### src/rtl/zvc_line_scheduler_if.sv
// Requester / compressor / result-buffer bus of the ZVC line scheduler.
// master: line producers plus downstream credit return. slave: the scheduler.
interface zvc_line_scheduler_if #(
   parameter int unsigned NUM_REQ  = 4,
   parameter int unsigned REQ_ID_W = 2
);
   logic [NUM_REQ-1:0]  req_valid;
   logic [NUM_REQ-1:0]  req_ready;
   logic                issue_valid;
   logic [REQ_ID_W-1:0] issue_sel;
   logic                res_valid;
   logic [REQ_ID_W-1:0] res_id;
   logic                credit_ret;

   modport master (
      output req_valid, credit_ret,
      input  req_ready, issue_valid, issue_sel, res_valid, res_id
   );

   modport slave (
      input  req_valid, credit_ret,
      output req_ready, issue_valid, issue_sel, res_valid, res_id
   );
endinterface

### src/rtl/zvc_line_scheduler.sv
// ZVC line scheduler: round-robin issue of producer lines into the fixed-latency
// compressor, credit-gated against the result buffer, with a flush/drain sequence.
// Optional macro ZVC_SCHED_PERF_EN adds perf_issued / perf_nocredit counters and perf_clr.
module zvc_line_scheduler #(
   parameter int unsigned NUM_REQ  = 4,
   parameter int unsigned REQ_ID_W = 2,
   parameter int unsigned PIPE_LAT = 2,
   parameter int unsigned CREDITS  = 8,
   parameter int unsigned CREDIT_W = 4
) (
   input  logic                 clk,
   input  logic                 reset_n,
   input  logic                 enable,
   zvc_line_scheduler_if.slave  bus,
   input  logic                 flush_req,
   output logic                 flush_done,
   output logic                 busy,
   output logic [CREDIT_W-1:0]  credit_cnt,
   output logic                 credit_err
`ifdef ZVC_SCHED_PERF_EN
   ,
   input  logic                 perf_clr,
   output logic [31:0]          perf_issued,
   output logic [31:0]          perf_nocredit
`endif
);

   localparam int unsigned INF_W = $clog2(PIPE_LAT + 1);
   localparam logic [CREDIT_W-1:0] CREDITS_C = CREDIT_W'(CREDITS);
   localparam logic [REQ_ID_W-1:0] LAST_ID   = REQ_ID_W'(NUM_REQ - 1);

   typedef enum logic [1:0] {
      S_IDLE  = 2'd0,
      S_RUN   = 2'd1,
      S_DRAIN = 2'd2
   } state_t;

   state_t              state_q, state_d;
   logic [REQ_ID_W-1:0] rr_q, rr_d;
   logic [REQ_ID_W-1:0] last_sel_q;
   logic [CREDIT_W-1:0] credit_q, credit_d;
   logic                err_q, err_d;
   logic [INF_W-1:0]    inflight_q, inflight_d;
   logic                flush_done_q, flush_done_d;
   logic                busy_q, busy_d;
   logic [PIPE_LAT-1:0] tag_vld_q;
   logic [REQ_ID_W-1:0] tag_id_q [PIPE_LAT];

   logic                grant_en;
   logic                grant;
   logic [REQ_ID_W-1:0] grant_idx;
   logic [NUM_REQ-1:0]  grant_oh;
   logic [REQ_ID_W-1:0] sel;
   logic                res_vld;
   logic                ret_ok;

   // Round-robin search: ids at/above the pointer first, then wrap to ids below it
   always_comb begin
      grant_en  = (state_q == S_RUN) && enable && (credit_q != '0);
      grant     = 1'b0;
      grant_idx = '0;
      grant_oh  = '0;
      for (int i = 0; i < NUM_REQ; i++) begin
         if (!grant && grant_en && bus.req_valid[i] && (REQ_ID_W'(i) >= rr_q)) begin
            grant       = 1'b1;
            grant_idx   = REQ_ID_W'(i);
            grant_oh[i] = 1'b1;
         end
      end
      for (int i = 0; i < NUM_REQ; i++) begin
         if (!grant && grant_en && bus.req_valid[i] && (REQ_ID_W'(i) < rr_q)) begin
            grant       = 1'b1;
            grant_idx   = REQ_ID_W'(i);
            grant_oh[i] = 1'b1;
         end
      end
   end

   assign sel     = grant ? grant_idx : last_sel_q;
   assign res_vld = tag_vld_q[PIPE_LAT-1];

   // Credit, in-flight and round-robin pointer bookkeeping
   always_comb begin
      ret_ok = bus.credit_ret && (credit_q != CREDITS_C);
      err_d  = err_q | (bus.credit_ret && (credit_q == CREDITS_C));
      unique case ({grant, ret_ok})
         2'b10:   credit_d = credit_q - CREDIT_W'(1);
         2'b01:   credit_d = credit_q + CREDIT_W'(1);
         default: credit_d = credit_q;
      endcase
      unique case ({grant, res_vld})
         2'b10:   inflight_d = inflight_q + INF_W'(1);
         2'b01:   inflight_d = inflight_q - INF_W'(1);
         default: inflight_d = inflight_q;
      endcase
      rr_d = rr_q;
      if (grant) begin
         rr_d = (grant_idx == LAST_ID) ? '0 : grant_idx + REQ_ID_W'(1);
      end
   end

   // Next-state and registered status outputs
   always_comb begin
      state_d      = state_q;
      flush_done_d = 1'b0;
      unique case (state_q)
         S_IDLE: begin
            if (enable) state_d = S_RUN;
            if (flush_req) flush_done_d = 1'b1;
         end
         S_RUN: begin
            if (flush_req) state_d = S_DRAIN;
         end
         S_DRAIN: begin
            if (inflight_d == '0) begin
               state_d      = S_IDLE;
               flush_done_d = 1'b1;
            end
         end
         default: state_d = S_IDLE;
      endcase
      busy_d = (state_d != S_IDLE) || (inflight_d != '0);
   end

   // State register
   always_ff @(posedge clk) begin
      if (!reset_n) state_q <= S_IDLE;
      else          state_q <= state_d;
   end

   // Counters, pointer, status flags and result tag pipe
   always_ff @(posedge clk) begin
      if (!reset_n) begin
         rr_q         <= '0;
         last_sel_q   <= '0;
         credit_q     <= CREDITS_C;
         err_q        <= 1'b0;
         inflight_q   <= '0;
         flush_done_q <= 1'b0;
         busy_q       <= 1'b0;
         tag_vld_q    <= '0;
         for (int s = 0; s < PIPE_LAT; s++) tag_id_q[s] <= '0;
      end else begin
         rr_q         <= rr_d;
         last_sel_q   <= sel;
         credit_q     <= credit_d;
         err_q        <= err_d;
         inflight_q   <= inflight_d;
         flush_done_q <= flush_done_d;
         busy_q       <= busy_d;
         tag_vld_q[0] <= grant;
         tag_id_q[0]  <= sel;
         for (int s = 1; s < PIPE_LAT; s++) begin
            tag_vld_q[s] <= tag_vld_q[s-1];
            tag_id_q[s]  <= tag_id_q[s-1];
         end
      end
   end

   assign bus.req_ready   = grant_oh;
   assign bus.issue_valid = grant;
   assign bus.issue_sel   = sel;
   assign bus.res_valid   = res_vld;
   assign bus.res_id      = tag_id_q[PIPE_LAT-1];
   assign flush_done      = flush_done_q;
   assign busy            = busy_q;
   assign credit_cnt      = credit_q;
   assign credit_err      = err_q;

`ifdef ZVC_SCHED_PERF_EN
   // Issued-line and credit-starved-cycle counters, wrapping modulo 2^32
   always_ff @(posedge clk) begin
      if (!reset_n || perf_clr) begin
         perf_issued   <= '0;
         perf_nocredit <= '0;
      end else begin
         if (grant) perf_issued <= perf_issued + 32'd1;
         if ((state_q == S_RUN) && enable && (|bus.req_valid) && (credit_q == '0))
            perf_nocredit <= perf_nocredit + 32'd1;
      end
   end
`endif

endmodule

### src/flat_wrapper.sv
// flat-port wrapper written by rule: the top's interface ports become plain ports
module zvc_line_scheduler_flat 
#(
   parameter int unsigned NUM_REQ  = 4,
   parameter int unsigned REQ_ID_W = 2,
   parameter int unsigned PIPE_LAT = 2,
   parameter int unsigned CREDITS  = 8,
   parameter int unsigned CREDIT_W = 4
)
  (clk, reset_n, enable, flush_req, flush_done, busy, credit_cnt, credit_err, bus_req_valid, bus_credit_ret, bus_req_ready, bus_issue_valid, bus_issue_sel, bus_res_valid, bus_res_id);
  zvc_line_scheduler_if #(.NUM_REQ(NUM_REQ), .REQ_ID_W(REQ_ID_W)) bus_i ();
  input  logic clk;
  input  logic reset_n;
  input  logic enable;
  input  logic flush_req;
  output logic flush_done;
  output logic busy;
  output logic [CREDIT_W-1:0] credit_cnt;
  output logic credit_err;
  input wire logic [$bits(bus_i.req_valid)-1:0] bus_req_valid;
  input wire logic [$bits(bus_i.credit_ret)-1:0] bus_credit_ret;
  output wire logic [$bits(bus_i.req_ready)-1:0] bus_req_ready;
  output wire logic [$bits(bus_i.issue_valid)-1:0] bus_issue_valid;
  output wire logic [$bits(bus_i.issue_sel)-1:0] bus_issue_sel;
  output wire logic [$bits(bus_i.res_valid)-1:0] bus_res_valid;
  output wire logic [$bits(bus_i.res_id)-1:0] bus_res_id;
  assign bus_i.req_valid = bus_req_valid;
  assign bus_i.credit_ret = bus_credit_ret;
  assign bus_req_ready = bus_i.req_ready;
  assign bus_issue_valid = bus_i.issue_valid;
  assign bus_issue_sel = bus_i.issue_sel;
  assign bus_res_valid = bus_i.res_valid;
  assign bus_res_id = bus_i.res_id;
  zvc_line_scheduler #(.NUM_REQ(NUM_REQ), .REQ_ID_W(REQ_ID_W), .PIPE_LAT(PIPE_LAT), .CREDITS(CREDITS), .CREDIT_W(CREDIT_W)) u_core (.clk(clk), .reset_n(reset_n), .enable(enable), .bus(bus_i), .flush_req(flush_req), .flush_done(flush_done), .busy(busy), .credit_cnt(credit_cnt), .credit_err(credit_err));
endmodule
### config.mk
export PLATFORM = asap7
export DESIGN_NAME = zvc_line_scheduler_flat
export DESIGN_NICKNAME = d
export VERILOG_FILES = /design/src/rtl/zvc_line_scheduler_if.sv /design/src/rtl/zvc_line_scheduler.sv /design/src/flat_wrapper.sv
export SDC_FILE = /design/constraint.sdc
export NUM_CORES = 1
export LEC_CHECK = 0
export BUFFER_PORTS_ARGS = -buffer_cell BUFx2_ASAP7_75t_R
export CORE_ASPECT_RATIO = 2
export CORE_MARGIN = 2.5
export CORE_UTILIZATION = 36
export CORNER = TC
export CTS_BUF_LIST = BUFx8_ASAP7_75t_R
export CTS_CLUSTER_SIZE = 20
export DETAILED_ROUTE_END_ITERATION = 8
export GPL_TIMING_DRIVEN = 1
export PLACE_DENSITY = 0.64
export SLEW_MARGIN = 30
export SYNTH_ARGS = -nofsm -noshare
export SYNTH_HDL_FRONTEND = slang
export SYNTH_SLANG_ARGS = --single-unit
### constraint.sdc
# times in ps, capacitances in fF
create_clock -name clk -period 925 [get_ports clk]
set_input_delay 46.25 -clock clk [delete_from_list [all_inputs] [get_ports clk]]
set_output_delay 46.25 -clock clk [all_outputs]
set_load 3 [all_outputs]
### asap7_excerpts/config.mk
# Some lines of asap7/config.mk
# A value set with ?= is a default, which the design's own settings replace.
export DONT_USE_CELLS          = *x1p*_ASAP7* *xp*_ASAP7*
export DONT_USE_CELLS          += SDF* ICG*
export IO_PLACER_H             ?= M4
export IO_PLACER_V             ?= M5
export MIN_ROUTING_LAYER       ?= M2
export MIN_CLK_ROUTING_LAYER   ?= M4
export MAX_ROUTING_LAYER       ?= M7
### asap7_excerpts/tech.lef
# Some lines of asap7/lef/asap7_tech_1x_201209.lef
LAYER M1
  TYPE ROUTING ;
  DIRECTION VERTICAL ;
  PITCH 0.036 ;
  WIDTH 0.018 ;
END M1
LAYER M2
  TYPE ROUTING ;
  DIRECTION HORIZONTAL ;
  WIDTH 0.018 ;
  PITCH 0.045 0.036 ;
END M2
LAYER M3
  TYPE ROUTING ;
  DIRECTION VERTICAL ;
  PITCH 0.036 ;
  WIDTH 0.018 ;
END M3
LAYER M4
  TYPE ROUTING ;
  DIRECTION HORIZONTAL ;
  PITCH 0.048 ;
  WIDTH 0.024 ;
END M4
LAYER M5
  TYPE ROUTING ;
  DIRECTION VERTICAL ;
  PITCH 0.048 ;
  WIDTH 0.024 ;
END M5
LAYER M6
  TYPE ROUTING ;
  DIRECTION HORIZONTAL ;
  PITCH 0.064 ;
  WIDTH 0.032 ;
END M6
LAYER M7
  TYPE ROUTING ;
  DIRECTION VERTICAL ;
  PITCH 0.064 ;
  WIDTH 0.032 ;
  TYPE ROUTING ;
  DIRECTION VERTICAL ;
END M7
# Some lines of asap7/lef/asap7sc7p5t_28_R_1x_220121a.lef
SITE asap7sc7p5t
  CLASS CORE ;
  SIZE 0.054 BY 0.270 ;
END asap7sc7p5t
### asap7_excerpts/setRC.tcl
# Some lines of asap7/setRC.tcl
# Resistance in kohm and capacitance in fF, per um of wire. Final timing uses extracted values instead.
set_layer_rc -layer M2 -resistance 4.62311E-02 -capacitance 1.84542E-01
set_layer_rc -layer M3 -resistance 3.63251E-02 -capacitance 1.53955E-01
set_layer_rc -layer M4 -resistance 2.03083E-02 -capacitance 1.89434E-01
set_layer_rc -layer M5 -resistance 1.93005E-02 -capacitance 1.71593E-01
set_layer_rc -layer M6 -resistance 1.18619E-02 -capacitance 1.76146E-01
set_layer_rc -layer M7 -resistance 1.25311E-02 -capacitance 1.47030E-01
set_wire_rc -signal -resistance 3.23151E-02 -capacitance 1.73323E-01
set_wire_rc -clock -resistance 5.13971E-02 -capacitance 1.44549E-01
### asap7_excerpts/cells.lib
/* Excerpt of the cell library that the flow read, with its values unchanged. It holds, for a
   selection of cell families, the type with the most total area after synthesis (run 1). It also
   covers part of the worst setup path after layout (run 1). Delay tables are given for some arcs of
   that path, cut to the rows and columns near its slews and loads. All files have the units and
   conditions of the first. Everything else is left out. */
/* asap7/lib/NLDM/asap7sc7p5t_INVBUF_RVT_TT_nldm_220122.lib.gz */
library (asap7sc7p5t_INVBUF_RVT_TT_nldm_211120) {
  delay_model : table_lookup;
  capacitive_load_unit (1,ff);
  leakage_power_unit : "1pW";
  time_unit : "1ps";
  voltage_unit : "1V";
  nom_temperature : 25;
  nom_voltage : 0.7;
  operating_conditions (PVT_0P7V_25C) {
    process : 1;
    temperature : 25;
    voltage : 0.7;
  }
  lu_table_template (delay_template_7x7_x1) {
    variable_1 : input_net_transition;
    variable_2 : total_output_net_capacitance;
  }
  cell (BUFx2_ASAP7_75t_R) {
    area : 0.0729;
    pin (Y) {
      direction : output;
      function : "A";
      max_capacitance : 92.16;
      timing () {
        related_pin : "A";
        timing_sense : positive_unate;
        timing_type : combinational;
        cell_fall (delay_template_7x7_x1) {
          index_1 ("5, 10, 20, 40");
          index_2 ("1.44, 2.88, 5.76, 11.52");
          values ( \
            "18.469, 21.5177, 26.7805, 36.4587", \
            "20.1543, 23.2247, 28.4881, 38.1668", \
            "23.8343, 26.8191, 32.0155, 41.7962", \
            "30.2713, 33.4216, 38.7057, 48.4234" \
          );
        }
      }
    }
    pin (A) {
      direction : input;
      capacitance : 0.534279;
    }
  }
  cell (INVx1_ASAP7_75t_R) {
    area : 0.04374;
    leakage_power () {
      value : 51.1588;
    }
    pin (Y) {
      direction : output;
      function : "!A";
      max_capacitance : 46.08;
    }
    pin (A) {
      direction : input;
      capacitance : 0.619928;
    }
  }
  cell (INVx4_ASAP7_75t_R) {
    area : 0.08748;
    pin (Y) {
      direction : output;
      function : "!A";
      max_capacitance : 184.32;
      timing () {
        related_pin : "A";
        timing_sense : negative_unate;
        timing_type : combinational;
        cell_rise (delay_template_7x7_x1) {
          index_1 ("5, 10, 20");
          index_2 ("2.88, 5.76, 11.52");
          values ( \
            "6.55403, 9.49216, 15.3197", \
            "8.37148, 11.3026, 17.0486", \
            "11.1416, 14.9496, 20.9625" \
          );
        }
      }
    }
    pin (A) {
      direction : input;
      capacitance : 2.33645;
    }
  }
}
/* asap7/lib/NLDM/asap7sc7p5t_SEQ_RVT_TT_nldm_220123.lib */
library (asap7sc7p5t_SEQ_RVT_TT_nldm_220123) {
  cell (DFFHQNx1_ASAP7_75t_R) {
    area : 0.2916;
    leakage_power () {
      value : 229.737;
    }
    pin (QN) {
      direction : output;
      function : "IQN";
      max_capacitance : 46.08;
    }
    pin (CLK) {
      direction : input;
      capacitance : 0.474736;
    }
    pin (D) {
      direction : input;
      capacitance : 0.558822;
    }
    ff (IQN,IQNN) {
      clocked_on : "CLK";
      next_state : "!D";
    }
  }
}
/* asap7/lib/NLDM/asap7sc7p5t_SIMPLE_RVT_TT_nldm_211120.lib.gz */
library (asap7sc7p5t_SIMPLE_RVT_TT_nldm_211120) {
  lu_table_template (delay_template_7x7_x1) {
    variable_1 : input_net_transition;
    variable_2 : total_output_net_capacitance;
  }
  cell (NOR2x1_ASAP7_75t_R) {
    area : 0.08748;
    pin (Y) {
      direction : output;
      function : "(!A * !B)";
      max_capacitance : 46.08;
      timing () {
        related_pin : "B";
        timing_sense : negative_unate;
        timing_type : combinational;
        cell_fall (delay_template_7x7_x1) {
          index_1 ("10, 20, 40");
          index_2 ("0.72, 1.44");
          values ( \
            "9.06089, 11.5417", \
            "11.6821, 14.8341", \
            "15.2783, 19.5744" \
          );
        }
      }
    }
    pin (A) {
      direction : input;
      capacitance : 1.00136;
    }
    pin (B) {
      direction : input;
      capacitance : 1.01718;
    }
  }
  cell (OR3x2_ASAP7_75t_R) {
    area : 0.10206;
    pin (Y) {
      direction : output;
      function : "(A) + (B) + (C)";
      max_capacitance : 92.16;
      timing () {
        related_pin : "B";
        timing_sense : positive_unate;
        timing_type : combinational;
        cell_fall (delay_template_7x7_x1) {
          index_1 ("10, 20, 40");
          index_2 ("1.44, 2.88, 5.76");
          values ( \
            "35.4206, 39.5707, 46.188", \
            "37.7936, 41.9452, 48.5763", \
            "42.6835, 46.7935, 53.415" \
          );
        }
      }
    }
    pin (A) {
      direction : input;
      capacitance : 0.59146;
    }
    pin (B) {
      direction : input;
      capacitance : 0.551112;
    }
    pin (C) {
      direction : input;
      capacitance : 0.58047;
    }
  }
  cell (XNOR2x2_ASAP7_75t_R) {
    area : 0.16038;
    leakage_power () {
      value : 236.537;
    }
    pin (Y) {
      direction : output;
      function : "(A * B) + (!A * !B)";
      max_capacitance : 92.16;
    }
    pin (A) {
      direction : input;
      capacitance : 0.972655;
    }
    pin (B) {
      direction : input;
      capacitance : 0.940348;
    }
  }
}
==> Word level (Yosys, flattened, before mapping) <==
Memory sizes are Yosys's and may differ from the RTL's.
Cells that the tools add are included.
{ "classes": {"n_lt_le_gt_ge": 6, "bitwise_logic": 3, "eq_ne": 9, "reduce_logical": 36, "muxes": 34, "add_sub_neg": 5} }
{ "ops": {"columns": ["op", "count"], "rows": [
  ["$mux 2", 12],
  ["$logic_and 1x1->1", 23],
  ["$mux 1", 18],
  ["$eq 2x2->1 const B", 4],
  ["$pmux 4 s2", 1],
  ["$eq 2x1->1 const B", 3],
  ["$logic_not 1->1", 6],
  ["$pmux 2 s3", 1],
  ["$reduce_bool 2->1", 3],
  ["$add 2x1->2 const B", 2],
  ["$add 4x1->4 const B", 1],
  ["$eq 4x4->1 const B", 1],
  ["$ge 1x2->1 const A", 2],
  ["$logic_not 2->1", 2],
  ["$lt 1x2->1 const A", 2],
  ["$ne 4x4->1 const B", 1],
  ["$pmux 2 s2", 1],
  ["$reduce_bool 4->1", 1],
  ["$sub 4x1->4 const B", 1],
  ["$or 1x1->1", 3],
  ["$ge 2x2->1 const A", 1],
  ["$lt 2x2->1 const A", 1],
  ["$pmux 1 s2", 1],
  ["$sub 2x1->2 const B", 1],
  ["$logic_or 1x1->1", 1]
]} }
{ "totals": {"register_bits": 17, "input_bits": 9, "output_inout_bits": 17, "word_cells": 103, "ram_bits": 4, "mem_count": 1} }
{ "memory_table": {"columns": ["name", "depth", "width", "rd", "rd_clocked_by_memory_dff", "wr", "line_no", "rtl"], "rows": [
  ["u_core.tag_id_q", 2, 2, 2, 0, 2, "zvc_line_scheduler.sv:47", "logic [REQ_ID_W-1:0] tag_id_q [PIPE_LAT];"]
]} }

==> Depth between registers and ports, before layout <==
Gate-level depths: netlist (run 1).
{ "logic_depth": {"ltp_word": 42, "mapped_depth": 10, "ltp_nobuf": 10} }

==> Worst setup path before layout (run 1) <==
Ideal clock, no wire load.
{ "synth_path": {"path_kind": "flip-flop to flip-flop", "startpoint": "reg u_core.credit_q[0] (netlist: u_core.credit_cnt[0])", "endpoint": "reg u_core.credit_q[2] (netlist: u_core.credit_cnt[2])", "n_path_buf": 0, "setup_time_ps": 17.3, "setup_slack_ps": 601.2, "t_arrival_ps": 306.5, "required_ps": 907.7, "stages_incl_launch_ff": 11, "cell_sequence": "DFFHQNx1 AND4x1 OR4x2 OR2x6 NAND2x1 FAx1 INVx1 NAND2x1 OA21x2 XNOR2x2 AND2x2"} }
{ "synth_via": {"elab_chain_len": 36} }
{ "synth_lines": {"columns": ["element", "line_no", "rtl"], "rows": [
  ["from (decl)", "zvc_line_scheduler.sv:41", "logic [CREDIT_W-1:0] credit_q, credit_d;"],
  ["from (signal assigned)", "zvc_line_scheduler.sv:146", "credit_q <= credit_d;"],
  ["$reduce_bool 4->1", "zvc_line_scheduler.sv:59", "grant_en = (state_q == S_RUN) && enable && (credit_q != '0);"],
  ["$logic_and 1x1->1", "zvc_line_scheduler.sv:59", null],
  ["$logic_and 1x1->1 (2 in series)", "zvc_line_scheduler.sv:64", "if (!grant && grant_en && bus.req_valid[i] && (REQ_ID_W'(i) >= rr_q)) begin"],
  ["$mux 1", "zvc_line_scheduler.sv:64", null],
  ["$logic_not 1->1", "zvc_line_scheduler.sv:64", null],
  ["$logic_and 1x1->1 (3 in series)", "zvc_line_scheduler.sv:64", null],
  ["$mux 1", "zvc_line_scheduler.sv:64", null],
  ["$logic_not 1->1", "zvc_line_scheduler.sv:64", null],
  ["(+13 left out)", null, null],
  ["$logic_not 1->1", "zvc_line_scheduler.sv:71", "if (!grant && grant_en && bus.req_valid[i] && (REQ_ID_W'(i) < rr_q)) begin"],
  ["$logic_and 1x1->1 (3 in series)", "zvc_line_scheduler.sv:71", null],
  ["$mux 1", "zvc_line_scheduler.sv:71", null],
  ["$logic_not 1->1", "zvc_line_scheduler.sv:71", null],
  ["$logic_and 1x1->1 (3 in series)", "zvc_line_scheduler.sv:71", null],
  ["$mux 1", "zvc_line_scheduler.sv:71", null],
  ["$eq 2x1->1 or $eq 2x2->1 (tied branches)", "zvc_line_scheduler.sv:86", "unique case ({grant, ret_ok})"],
  ["$pmux 4 s2 or $reduce_bool 2->1 (tied branches)", null, null]
]} }
Parallel ways exist; a longest one is shown, timed or not.
A chain may end at the register's enable or synchronous reset.

==> Worst setup path in the final report (run 1) <==
{ "layout_path": {"startpoint": "reg u_core.credit_q[0] (netlist: u_core.credit_cnt[0])", "endpoint": "out bus_issue_sel[1]"} }
{ "layout_via": {"elab_chain_len": 35} }
{ "layout_lines": {"columns": ["element", "line_no", "rtl"], "rows": [
  ["$reduce_bool 4->1 (*)", "zvc_line_scheduler.sv:59", null],
  ["$logic_and 1x1->1 (*)", "zvc_line_scheduler.sv:59", null],
  ["$logic_and 1x1->1 (2 in series)", "zvc_line_scheduler.sv:64", null],
  ["$mux 1", "zvc_line_scheduler.sv:64", null],
  ["$logic_not 1->1", "zvc_line_scheduler.sv:64", null],
  ["$logic_and 1x1->1 (3 in series)", "zvc_line_scheduler.sv:64", null],
  ["$mux 1", "zvc_line_scheduler.sv:64", null],
  ["$logic_not 1->1", "zvc_line_scheduler.sv:64", null],
  ["(+12 left out)", null, null],
  ["$mux 1", "zvc_line_scheduler.sv:71", null],
  ["$logic_not 1->1", "zvc_line_scheduler.sv:71", null],
  ["$logic_and 1x1->1 (3 in series)", "zvc_line_scheduler.sv:71", null],
  ["$mux 1", "zvc_line_scheduler.sv:71", null],
  ["$logic_not 1->1", "zvc_line_scheduler.sv:71", null],
  ["$logic_and 1x1->1 (3 in series)", "zvc_line_scheduler.sv:71", null],
  ["$mux 2 or $mux 1 (tied branches)", "zvc_line_scheduler.sv:71", null],
  ["$mux 2 (*)", "zvc_line_scheduler.sv:79", "assign sel = grant ? grant_idx : last_sel_q;"],
  ["to (decl)", "flat_wrapper.sv:24", "output wire logic [$bits(bus_i.issue_sel)-1:0] bus_issue_sel;"]
]} }
Mark *: on every way between the ends. The rest lies on a longest branch, timed or not.

==> Cells and area after synthesis (run 1), for the excerpt's cell types <==
{ "synth_cells_by_type": {"columns": ["cell", "count", "area_um2"], "rows": [
  ["DFFHQNx1", 19, 5.540],
  ["INVx1", 28, 1.225],
  ["XNOR2x2", 5, 0.802],
  ["NOR2x1", 9, 0.787],
  ["OR3x2", 1, 0.102],
  ["INVx4", 1, 0.087],
  ["BUFx2", 1, 0.073],
  ["other types (21)", 64, 6.809],
  ["all cells", 128, 15.426]
]} }

==> Cell delays on the worst setup path of the routed design (run 1) <==
Loads are pin plus wire capacitance. Wire resistance can move a delay away from a plain table lookup.
{ "layout_path_start": {"path_kind": "flip-flop to output port", "launch_clock_arrival_ps": 44.1} }
{ "layout_path_arcs": {"columns": ["cell", "arc", "edge_in_out", "input_wire_delay_ps", "input_slew_ps", "fanout", "output_load_fF", "arc_delay_ps", "out_arrival_ps"], "rows": [
  ["DFFHQNx1", "CLK -> QN", "rise -> fall", 0.0, 14.3, 5, 3.77, 65.8, 110.0],
  ["AND4x1", "A -> Y", "fall -> fall", 0.2, 41.9, 2, 1.83, 28.3, 138.5],
  ["OR4x2", "D -> Y", "fall -> fall", 0.3, 16.7, 5, 3.78, 54.6, 193.5],
  ["OR2x6", "A -> Y", "fall -> fall", 0.3, 26.4, 5, 5.66, 34.2, 227.9],
  ["INVx4", "A -> Y", "fall -> rise", 0.6, 15.2, 11, 9.50, 16.6, 245.2],
  ["NOR2x1", "B -> Y", "rise -> fall", 0.8, 25.3, 1, 0.78, 12.9, 258.9],
  ["OR3x2", "B -> Y", "fall -> fall", 0.1, 15.8, 2, 1.20, 36.1, 295.1],
  ["BUFx2", "A -> Y", "fall -> fall", 0.1, 13.3, 1, 3.33, 25.0, 320.2]
]} }
{ "layout_capture": {"t_arrival_ps": 320.6, "required_ps": 878.8, "setup_slack_ps": 558.1} }

==> flow_metrics.env, run 1 <==
export IMPL_clock_path_buffers=2
export IMPL_fmax_mhz=2730
export IMPL_sequential_cell_area_um2=5.54
export IMPL_synth_compound_area_share=0.158
export IMPL_run_status="completed"
export IMPL_max_cap_viol_count=0
export IMPL_crit_reg2reg_launch="u_core.credit_cnt[0]$_SDFFE_PN0P_"
export IMPL_yosysWarningCount=1
export IMPL_rsz0062_at_grt="false"
export IMPL_synth_async_reset_ratio=0
export IMPL_max_slew_margin=0.816
export IMPL_drtIter0Drc=34
export IMPL_finalPower_w=0.0000858
export IMPL_core_area_um2=40.9
export IMPL_synth_comb_area_leader="simple AND/OR/NAND/NOR gates"
export IMPL_synthToLayoutAreaGrowth_pct=25.8
export IMPL_critPathSlowestCell="DFFHQNx1"
export IMPL_cp_cell_sequence="AND4x1 > OR4x2 > OR2x6 > INVx4 > NOR2x1 > OR3x2 > BUFx2"
export IMPL_gp_routability_congestion=0.582
export IMPL_ff2ff_setup_slack_ps=591
export IMPL_starting_density_of_the_core=0.377
export IMPL_synth_main_ff_cell="DFFHQNx1"
export IMPL_h_tree_depth=1
export IMPL_antenna_left=0
export IMPL_first_global_vias=1116
export IMPL_cts_clk_slew_worst_paths_ps=15
export IMPL_drt_pass1_iterations=3
export IMPL_cp_end_kind="output pin"
export IMPL_period_needed_ps=367
export IMPL_gr_total_overflow=0
export IMPL_placement_io_buffers=25
export IMPL_cts_resized_gates=0
export IMPL_dp_hpwl_um=288
export IMPL_tritoncts="built"
export IMPL_yosysSeqAreaShare=0.359
export IMPL_floorplan_die_height_um=14.3
export IMPL_worst_endpoint_arrival_ps=321
export IMPL_static_leakage_nw=16.8
export IMPL_worst_r2r_path_depth=10
export IMPL_yosysUniqueCellTypes=28
export IMPL_synth_xor_area_share=0.0520
export IMPL_hold_class="input pin to register"
export IMPL_multi_input_comb_area_um2=8.24
export IMPL_synth_seq_cells=19
export IMPL_most_common_cell_after_layout_fill_and_taps_aside="INVx1"
export IMPL_cts_sinks=19
export IMPL_drc_errors=0
export IMPL_placed_cells=217
export IMPL_rows=33
export IMPL_grt_first_pass_wirelength_um=528
export IMPL_postRouteWirelength_um=333
export IMPL_grt_total_usage=0.0305
export IMPL_critPathLaunch="u_core.credit_cnt[0]$_SDFFE_PN0P_"
export IMPL_final_hold_violation_count=0
export IMPL_syn_nets=138
export IMPL_layout_worst_path_cycle_share=0.397
export IMPL_power_density_nw_per_um2=4420
export IMPL_post_cts_setup_buffers=0
export IMPL_max_stage_delay_ps=66
export IMPL_grt_start_max_net_pins=16
export IMPL_route_vias_total=1113
export IMPL_floorplan_die_width_um=9.63
export IMPL_slew_viol_final=0
export IMPL_post_synth_and_or_nand_nor_area_fraction=0.311
export IMPL_tightestPinTransition_ps=58.9
export IMPL_num_nets_final=166
export IMPL_synthesis_area_per_instance_um2=0.121
export IMPL_cts_buffers=3
export IMPL_clk_root_buffer_cell="BUFx8"
export IMPL_worstPathMaxFanout=11
export IMPL_commonest_cells_after_routing_fill_and_taps_aside="29 x INVx1, 25 x BUFx2, 19 x DFFHQNx1, 9 x NOR2x1, 8 x AND2x2"
export IMPL_fillerInstances=242
export IMPL_clock_skews_ps=1.61
export IMPL_hold_depth=2
export IMPL_crit_reg2reg_capture="u_core.credit_cnt[2]$_SDFFE_PN0P_"
export IMPL_ctsHoldBuffers=0
export IMPL_antenna_cells=0
export IMPL_critical_path_endpoint="bus_issue_sel[1]"
export IMPL_vdd_ir_drop_max_mv=1.18
export IMPL_die_area_um2=137
export IMPL_setup_violations_final=0
export IMPL_drive_above_1_share=0.394
export IMPL_post_drt_wl_per_cell_um=1.51
export IMPL_cp_data_required_time_ps=879
export IMPL_adder_and_majority_gate_portion_of_the_synthesized_area=0.0132
export IMPL_post_drt_via_cell_ratio=5.04
export IMPL_post_synth_instance_area_um2=15.4
export IMPL_fin_cells=221
export IMPL_worstSetupPathType="register to output pin"
export IMPL_worstSkewPairLatency_ps=44
export IMPL_io_pins=26
export IMPL_setup_tns_final_ps=0
export IMPL_timing_critical_path_from_type="register"
export IMPL_mapped_cells=128
[cells by family after synthesis]
group | Yosys count
AND/OR/NAND/NOR | 50
AO/OA/AOI/OAI | 22
adder cells (fa/ha/maj) | 1
XOR/XNOR | 5
flip-flops | 19
buffers and inverters | 31
[critical path, delay by kind of cell (launching register included)]
family / cells / cell delay, ps
buffers and inverters: 2 / 42
flip-flops: 1 / 66
AND/OR/NAND/NOR: 5 / 166
[registers in the layout (all words and copies together), names as in the netlist]
signal and flops:
u_core.busy 1, u_core.credit_cnt 4, u_core.credit_err 1, u_core.flush_done 1, u_core.inflight_q 2, u_core.last_sel_q 1
u_core.rr_q 2, u_core.state_q 2, u_core.tag_id_q 3, u_core.tag_vld_q 2
[routing by layer]
metal,global-route usage,wire length (um),up-vias
M7,0,0,-
M5,0.0128,17,0
M1,-,-,470
M2,0.0416,93,570
M6,0,0,0
M4,0.0224,40,16
M3,0.0705,182,57
[cell type report]
class / count / share of cell area
inverters: 29 / 0.0676
flip-flops and latches: 19 / 0.285
well taps: 66 / 0.0992
multi-input cells: 78 / 0.424
clock inverters: 1 / 0.00225
repair buffers: 25 / 0.0939
clock buffers: 3 / 0.0270
[report_power, final]
part / total (W) / internal (W) / switching [W] / leakage (nW)
combinational: 0.0000335 / 0.0000163 / 0.0000173 / 11.9
clock: 0.0000189 / 0.0000112 / 0.00000763 / 0.742
sequential: 0.0000334 / 0.0000302 / 0.00000320 / 4.23
total: 0.0000858 / 0.0000577 / 0.0000281 / 16.8
[metrics by stage]
stage               hold slack [ps]  instance area, um^2  utilization  setup WS, ps
finish                         40.8                 19.4        0.475           558
floorplan                      48.9                 15.4            -           601
detailed placement             49.8                 18.8        0.461           589
CTS                            41.1                 19.4        0.475           557
global route                   41.4                 19.4        0.475           549
global placement               49.5                 18.8        0.461           593
[Yosys cell counts, types with 2 or more instances]
cell	number	area (um^2)
OR3x1	4	0.350
OR2x2	2	0.175
NOR2x1	9	0.787
NAND2x1	5	0.437
OA211x2	5	0.583
AOI21x1	3	0.350
AO21x1	2	0.175
OR4x1	6	0.612
AND3x1	6	0.525
INVx1	28	1.22
AND4x1	5	0.510
XNOR2x2	5	0.802
DFFHQNx1	19	5.54
OAI21x1	2	0.233
OA21x2	7	0.714
AND2x2	8	0.700
[how the worst min path moves through the flow]
stage,start,end
CTS,reset_n,u_core.rr_q[1]$_SDFFE_PN0P_
floorplan,u_core.tag_vld_q[0]$_SDFF_PN0_,u_core.tag_vld_q[1]$_SDFF_PN0_
detailed placement,u_core.tag_vld_q[0]$_SDFF_PN0_,u_core.tag_vld_q[1]$_SDFF_PN0_
global route,reset_n,u_core.rr_q[1]$_SDFFE_PN0P_
finish,reset_n,u_core.rr_q[1]$_SDFFE_PN0P_
global placement,u_core.tag_vld_q[0]$_SDFF_PN0_,u_core.tag_vld_q[1]$_SDFF_PN0_
(Power assumes the default switching activity.)
==> inputs of run 2 (changes only) <==
==> constraint.sdc (replaced) <==
# times in ps, capacitances in fF
create_clock -name clk -period 380 [get_ports clk]
set_input_delay 19 -clock clk [delete_from_list [all_inputs] [get_ports clk]]
set_output_delay 19 -clock clk [all_outputs]
set_load 3 [all_outputs]
==> flow_metrics.env, run 2 (synthesis gave the netlist of run 1 again) <==
export IMPL_run_status="completed"
export IMPL_max_reg_flops=4
export IMPL_dp_hpwl_um=287
export IMPL_most_common_cell_after_layout_fill_and_taps_aside="INVx1"
export IMPL_ctsHoldBuffers=0
export IMPL_final_hold_violation_count=0
export IMPL_tightestPinTransition_ps=59.4
export IMPL_floorplan_die_height_um=14.3
export IMPL_post_drt_via_cell_ratio=5.10
export IMPL_critPathSlowestCell="DFFHQNx1"
export IMPL_crit_buf_inv=2
export IMPL_route_top_layer_used="M5"
export IMPL_grt_first_pass_wirelength_um=524
export IMPL_worst_setup_slack_after_layout_ps=40.5
export IMPL_cp_end_kind="output pin"
export IMPL_worst_min_delay_path_startpoint="reset_n"
export IMPL_worst_r2r_path_depth=10
export IMPL_post_drt_wl_per_cell_um=1.52
export IMPL_drive_above_1_share=0.394
export IMPL_max_cap_viol_count=0
export IMPL_route_vias_total=1126
export IMPL_pre_cts_slack_ps=45.8
export IMPL_cp_cell_sequence="AND4x1 > OR4x2 > OR2x6 > INVx4 > NOR2x1 > OR3x2 > BUFx2"
export IMPL_core_area_um2=40.9
export IMPL_num_nets_final=166
export IMPL_finalHoldWorstSlack_ps=13.8
export IMPL_finalCoreUtilization=0.475
export IMPL_floorplan_die_width_um=9.63
export IMPL_worstPathMaxFanout=11
export IMPL_gr_total_overflow=0
export IMPL_commonest_cells_after_routing_fill_and_taps_aside="29 x INVx1, 25 x BUFx2, 19 x DFFHQNx1, 9 x NOR2x1, 8 x AND2x2"
export IMPL_period_needed_ps=340
export IMPL_placement_io_buffers=25
export IMPL_die_area_um2=137
export IMPL_hold_depth=2
export IMPL_grt_total_usage=0.0304
export IMPL_drt_pass1_iterations=4
export IMPL_slew_viol_final=0
export IMPL_h_tree_depth=1
export IMPL_fillerInstances=228
export IMPL_synthToLayoutAreaGrowth_pct=25.8
export IMPL_hold_path_endpoint="u_core.rr_q[1]$_SDFFE_PN0P_"
export IMPL_io_pins=26
export IMPL_crit_reg2reg_launch="u_core.credit_cnt[0]$_SDFFE_PN0P_"
export IMPL_layout_worst_path_cycle_share=0.893
export IMPL_first_global_vias=1099
export IMPL_clock_path_buffers=2
export IMPL_setup_tns_final_ps=0
export IMPL_setup_violations_final=0
export IMPL_cp_data_required_time_ps=361
export IMPL_routedLengthm2_um=102
export IMPL_postRouteWirelength_um=336
export IMPL_cts_clk_slew_worst_paths_ps=15
export IMPL_drtIter0Drc=39
export IMPL_cts_sinks=19
export IMPL_clk_root_buffer_cell="BUFx8"
export IMPL_rsz0062_at_grt="false"
export IMPL_routed_length_on_m4_um=35
export IMPL_dr_wl_m3_um=177
export IMPL_cts_buffers=3
export IMPL_worstSetupPathType="register to output pin"
export IMPL_tritoncts="built"
export IMPL_antenna_left=0
export IMPL_drc_errors=0
export IMPL_ff2ff_setup_slack_ps=44
export IMPL_hold_class="input pin to register"
export IMPL_crit_reg2reg_capture="u_core.credit_cnt[2]$_SDFFE_PN0P_"
export IMPL_max_slew_margin=0.814
export IMPL_rows=33
export IMPL_timing_critical_path_from_type="register"
export IMPL_critPathTopFamily="simple AND/OR/NAND/NOR gates"
export IMPL_post_cts_setup_buffers=0
export IMPL_starting_density_of_the_core=0.377
export IMPL_grt_start_max_net_pins=16
export IMPL_power_density_nw_per_um2=10800
export IMPL_antenna_cells=0
export IMPL_vdd_ir_drop_max_mv=3.21
export IMPL_fmax_mhz=2950
export IMPL_worst_endpoint_arrival_ps=321
export IMPL_clock_skews_ps=1.78
export IMPL_cts_resized_gates=0
export IMPL_max_stage_delay_ps=66
export IMPL_static_leakage_nw=16.8
export IMPL_gp_routability_congestion=0.582
export IMPL_worstSkewPairLatency_ps=44
==> run 2: how the worst max path moves through the flow <==
stage	depth (start not counted)	from	slack, ps	endpoint
floorplan	10	u_core.credit_cnt[0]$_SDFFE_PN0P_	56	u_core.credit_cnt[2]$_SDFFE_PN0P_
global placement	10	u_core.credit_cnt[0]$_SDFFE_PN0P_	49	u_core.credit_cnt[2]$_SDFFE_PN0P_
detailed placement	10	u_core.credit_cnt[0]$_SDFFE_PN0P_	46	u_core.credit_cnt[2]$_SDFFE_PN0P_
CTS	7	u_core.credit_cnt[0]$_SDFFE_PN0P_	41	bus_issue_sel[1]
global route	7	u_core.credit_cnt[0]$_SDFFE_PN0P_	32	bus_issue_sel[1]
finish	7	u_core.credit_cnt[0]$_SDFFE_PN0P_	40	bus_issue_sel[1]
==> run 2: area by class of cell <==
type,count,area (um^2),area share
clock buffer,3,0.525,0.0270
tap,66,1.92,0.0992
timing repair buffer,25,1.82,0.0939
clock inverter,1,0.0437,0.00225
sequential,19,5.54,0.285
multi-input combinational,78,8.24,0.424
inverter,29,1.31,0.0676
==> run 2: through the flow <==
stage	total power, W	cells	cell area, um^2
final	0.000209	221	19.4
after floorplan	0.000150	128	15.4
after global placement	0.000165	217	18.8
after global routing	0.000216	221	19.4
after CTS	0.000211	221	19.4
after detailed placement	0.000166	217	18.8
==> run 2: routing by layer <==
| layer | track usage | vias to the layer above |
|---|---|---|
| M1 | - | 470 |
| M2 | 0.0445 | 585 |
| M3 | 0.0675 | 54 |
| M4 | 0.0206 | 17 |
| M5 | 0.0145 | 0 |
| M6 | 0 | 0 |
| M7 | 0 | - |
==> run 2: report_power, final <==
group	internal, W	total, W	switching (W)
Sequential	0.0000734	0.0000813	0.00000791
Combinational	0.0000396	0.0000819	0.0000423
Clock	0.0000273	0.0000459	0.0000186
Total	0.000140	0.000209	0.0000687
==> inputs of run 3 (changes only) <==
--- a/config.mk
+++ b/config.mk
@@ -5,7 +5,8 @@
 export SDC_FILE = /design/constraint.sdc
 export NUM_CORES = 1
 export LEC_CHECK = 0
-export BUFFER_PORTS_ARGS = -buffer_cell BUFx2_ASAP7_75t_R
+export ABC_AREA = 1
+export BUFFER_PORTS_ARGS = -buffer_cell BUFx3_ASAP7_75t_R
 export CORE_ASPECT_RATIO = 2
 export CORE_MARGIN = 2.5
 export CORE_UTILIZATION = 36
@@ -14,7 +15,7 @@
 export CTS_CLUSTER_SIZE = 20
 export DETAILED_ROUTE_END_ITERATION = 8
 export GPL_TIMING_DRIVEN = 1
-export PLACE_DENSITY = 0.64
+export PLACE_DENSITY = 0.63
 export SLEW_MARGIN = 30
 export SYNTH_ARGS = -nofsm -noshare
 export SYNTH_HDL_FRONTEND = slang
==> flow_metrics.env, run 3 <==
export IMPL_cts_clk_slew_worst_paths_ps=15
export IMPL_gr_total_overflow=0
export IMPL_max_slew_margin=0.595
export IMPL_failed_checks="negative setup slack"
export IMPL_gp_routability_congestion=0.504
export IMPL_static_leakage_nw=23.8
export IMPL_routedLengthm2_um=112
export IMPL_antenna_left=0
export IMPL_cts_sinks=19
export IMPL_max_cap_viol_count=0
export IMPL_yosysSeqAreaShare=0.313
export IMPL_layout_worst_path_cycle_share=1.02
export IMPL_dr_wl_m3_um=224
export IMPL_die_area_um2=149
export IMPL_floorplan_die_width_um=9.96
export IMPL_worstSkewPairLatency_ps=44
export IMPL_run_status="finished, violations left"
export IMPL_synth_top_area_share=0.313
export IMPL_first_global_vias=1322
export IMPL_fin_cells=261
export IMPL_pre_cts_slack_ps=-3.24
export IMPL_worst_setup_slack_after_layout_ps=-8.24
export IMPL_commonest_cells_after_routing_fill_and_taps_aside="42 x BUFx3, 26 x INVx1, 20 x NOR2x1, 19 x DFFHQNx1"
export IMPL_finalPower_w=0.000293
export IMPL_hold_path_endpoint="u_core.flush_done$_SDFF_PN0_"
export IMPL_mapped_cells=143
export IMPL_rows=35
export IMPL_dp_hpwl_um=317
export IMPL_tritoncts="built"
export IMPL_floorplan_die_height_um=14.9
export IMPL_worstPathMaxFanout=6
export IMPL_power_density_nw_per_um2=11600
export IMPL_ff2ff_setup_slack_ps=-0.7
export IMPL_yosysUniqueCellTypes=32
export IMPL_placement_io_buffers=25
export IMPL_cts_buffers=3
export IMPL_fillerInstances=284
export IMPL_intPower_w=0.000178
export IMPL_setup_tns_final_ps=-9.45
export IMPL_hold_class="input pin to register"
export IMPL_p_comb_frac=0.542
export IMPL_p_sw_w=0.000116
export IMPL_timing_critical_path_from_type="register"
export IMPL_setup_violations_final=3
export IMPL_cp_cell_sequence="NAND2x2 > NOR2x2 > NOR2x2 > NAND3x2 > BUFx6f > NAND2x2 > NOR2x1 > NAND3x1 > NOR2x1 > AO32x1 > OR3x2 > BUFx6f"
export IMPL_synth_async_reset_ratio=0
export IMPL_power_share_clock=0.157
export IMPL_seq_power_share=0.301
export IMPL_post_synth_top_count_cell="INVx1"
export IMPL_io_pins=26
export IMPL_clock_skews_ps=1.68
export IMPL_clk_root_buffer_cell="BUFx8"
export IMPL_crit_reg2reg_capture="u_core.busy$_SDFF_PN0_"
export IMPL_final_hold_violation_count=0
export IMPL_period_needed_ps=388
export IMPL_cp_data_required_time_ps=361
export IMPL_power_switching_share=0.394
export IMPL_worstSetupPathType="register to output pin"
export IMPL_antenna_cells=0
export IMPL_synth_main_ff_cell="DFFHQNx1"
export IMPL_drtIter0Drc=11
export IMPL_synth_top_cells_by_count="26 x INVx1, 20 x NOR2x1, 19 x DFFHQNx1"
export IMPL_clock_path_buffers=2
export IMPL_post_synth_instance_area_um2=17.7
export IMPL_syn_nets=153
export IMPL_post_drt_wl_per_cell_um=1.45
export IMPL_tightestPinTransition_ps=130
export IMPL_drive_above_1_share=0.450
export IMPL_grt_total_usage=0.0319
export IMPL_h_tree_depth=1
export IMPL_grt_start_max_net_pins=13
export IMPL_vdd_ir_drop_max_mv=3.23
export IMPL_synth_top_cells_by_area="DFFHQNx1 31%, NOR2x1 9.9%, NAND3x1 7.2%"
export IMPL_placed_cells=241
export IMPL_detailed_place_area_um2=22.2
export IMPL_route_vias_total=1270
export IMPL_slew_viol_final=0
export IMPL_postRouteWirelength_um=379
export IMPL_drt_pass1_iterations=2
export IMPL_max_reg_flops=4
export IMPL_core_area_um2=46.4
export IMPL_worst_endpoint_arrival_ps=369
export IMPL_synthToLayoutAreaGrowth_pct=43.1
export IMPL_max_stage_delay_ps=63
export IMPL_most_common_cell_after_layout_fill_and_taps_aside="BUFx3"
export IMPL_starting_density_of_the_core=0.381
export IMPL_rsz0062_at_grt="true"
export IMPL_cp_end_kind="output pin"
export IMPL_synth_seq_cells=19
export IMPL_grt_first_pass_wirelength_um=612
export IMPL_layout_cell_area_non_filler_um2=25.3
export IMPL_crit_reg2reg_launch="u_core.credit_cnt[1]$_SDFFE_PN0P_"
export IMPL_num_nets_final=202
export IMPL_yosysWarningCount=1
export IMPL_critPathSlowestCell="DFFHQNx1"
export IMPL_routed_length_on_m4_um=31
export IMPL_hold_depth=3
export IMPL_worst_min_delay_path_startpoint="flush_req"
export IMPL_fmax_mhz=2580
export IMPL_netlist_top_cell_by_area="DFFHQNx1"
export IMPL_drc_errors=0
export IMPL_post_drt_via_cell_ratio=4.87
export IMPL_synthesis_area_per_instance_um2=0.124
export IMPL_worst_r2r_path_depth=16
run 3: cell count changes after synthesis, sizes merged, moves of 5 or more:
cell / previous run / this run
NOR2: 9 / 23
XNOR2: 5 / 0
NAND2: 5 / 12
OAI21: 2 / 8
NAND3: 1 / 10
AOI21: 3 / 8
OA21: 7 / 2
OR4: 7 / 0
run 3: worst max-delay path by stage:
| stage | startpoint | to | slack (ps) |
|---|---|---|---|
| 6_report | u_core.credit_cnt[2]$_SDFFE_PN0P_ | bus_issue_sel[1] | -8 |
| 5_1_grt | u_core.credit_cnt[2]$_SDFFE_PN0P_ | bus_issue_sel[1] | -22 |
| 4_1_cts | u_core.credit_cnt[2]$_SDFFE_PN0P_ | bus_issue_sel[1] | -10 |
| 3_5_place_dp | u_core.state_q[1]$_SDFF_PN0_ | u_core.flush_done$_SDFF_PN0_ | -3 |
| 3_3_place_gp | u_core.state_q[1]$_SDFF_PN0_ | u_core.flush_done$_SDFF_PN0_ | 3 |
| 2_1_floorplan | u_core.credit_cnt[2]$_SDFFE_PN0P_ | u_core.credit_cnt[2]$_SDFFE_PN0P_ | -24 |
run 3: cell families after synthesis:
kind of cell,after synthesis,synth area share
flip-flops,19,0.313
AO/OA/AOI/OAI,27,0.176
adder cells (fa/ha/maj),1,0.0115
XOR/XNOR,1,0.00906
AND/OR/NAND/NOR,62,0.397
buffers and inverters,33,0.0931
run 3: metrics by stage:
step	utilization	hold WS, ps
6_report	0.545	0.118
4_1_cts	0.523	0.693
3_5_place_dp	0.478	49.4
5_1_grt	0.545	1.10
3_3_place_gp	0.478	49.2
2_1_floorplan	-	28.6
run 3: repair_timing:
action / in CTS / in global routing
hold endpoints to repair: 0 / 0
endpoints found under the setup margin: 3 / 10
setup buffers: 10 / 7
pin swaps: 11 / 18
resized for setup: 9 / 8
hold buffers: 0 / 0
run 3: power groups by stage:
stage	combinational [W]	sequential, W	clock (W)
after floorplan	0.000100	0.0000923	0
after global placement	0.000136	0.0000901	0
after detailed placement	0.000137	0.0000903	0
after CTS	0.000148	0.0000885	0.0000464
after global routing	0.000168	0.0000891	0.0000485
final	0.000159	0.0000884	0.0000460
run 3: metal layers:
metal	part of all wire	vias to the layer above	GRT usage
M5	0.026	0	0.0104
M4	0.082	14	0.0166
M6	0	0	0
M7	0	-	0
M3	0.59	40	0.0757
M2	0.30	680	0.0495
M1	-	536	-
run 3: cell type report:
class	instances	area [um^2]	share of cell area
Clock inverter	1	0.0437	0.00173
Inverter	29	1.34	0.0530
Tap cell	70	2.04	0.0806
Clock buffer	3	0.525	0.0207
Sequential cell	19	5.54	0.219
Multi-Input combinational cell	91	11.3	0.446
Timing Repair Buffer	48	4.55	0.180
run 3: critical path, delay by kind of cell, from the launching register on:
kind | cells | cell delay, ps
DFF | 1 | 63
AOI/OAI and AO/OA | 1 | 36
and+or+nand+nor | 9 | 180
buffers and inverters | 2 | 42
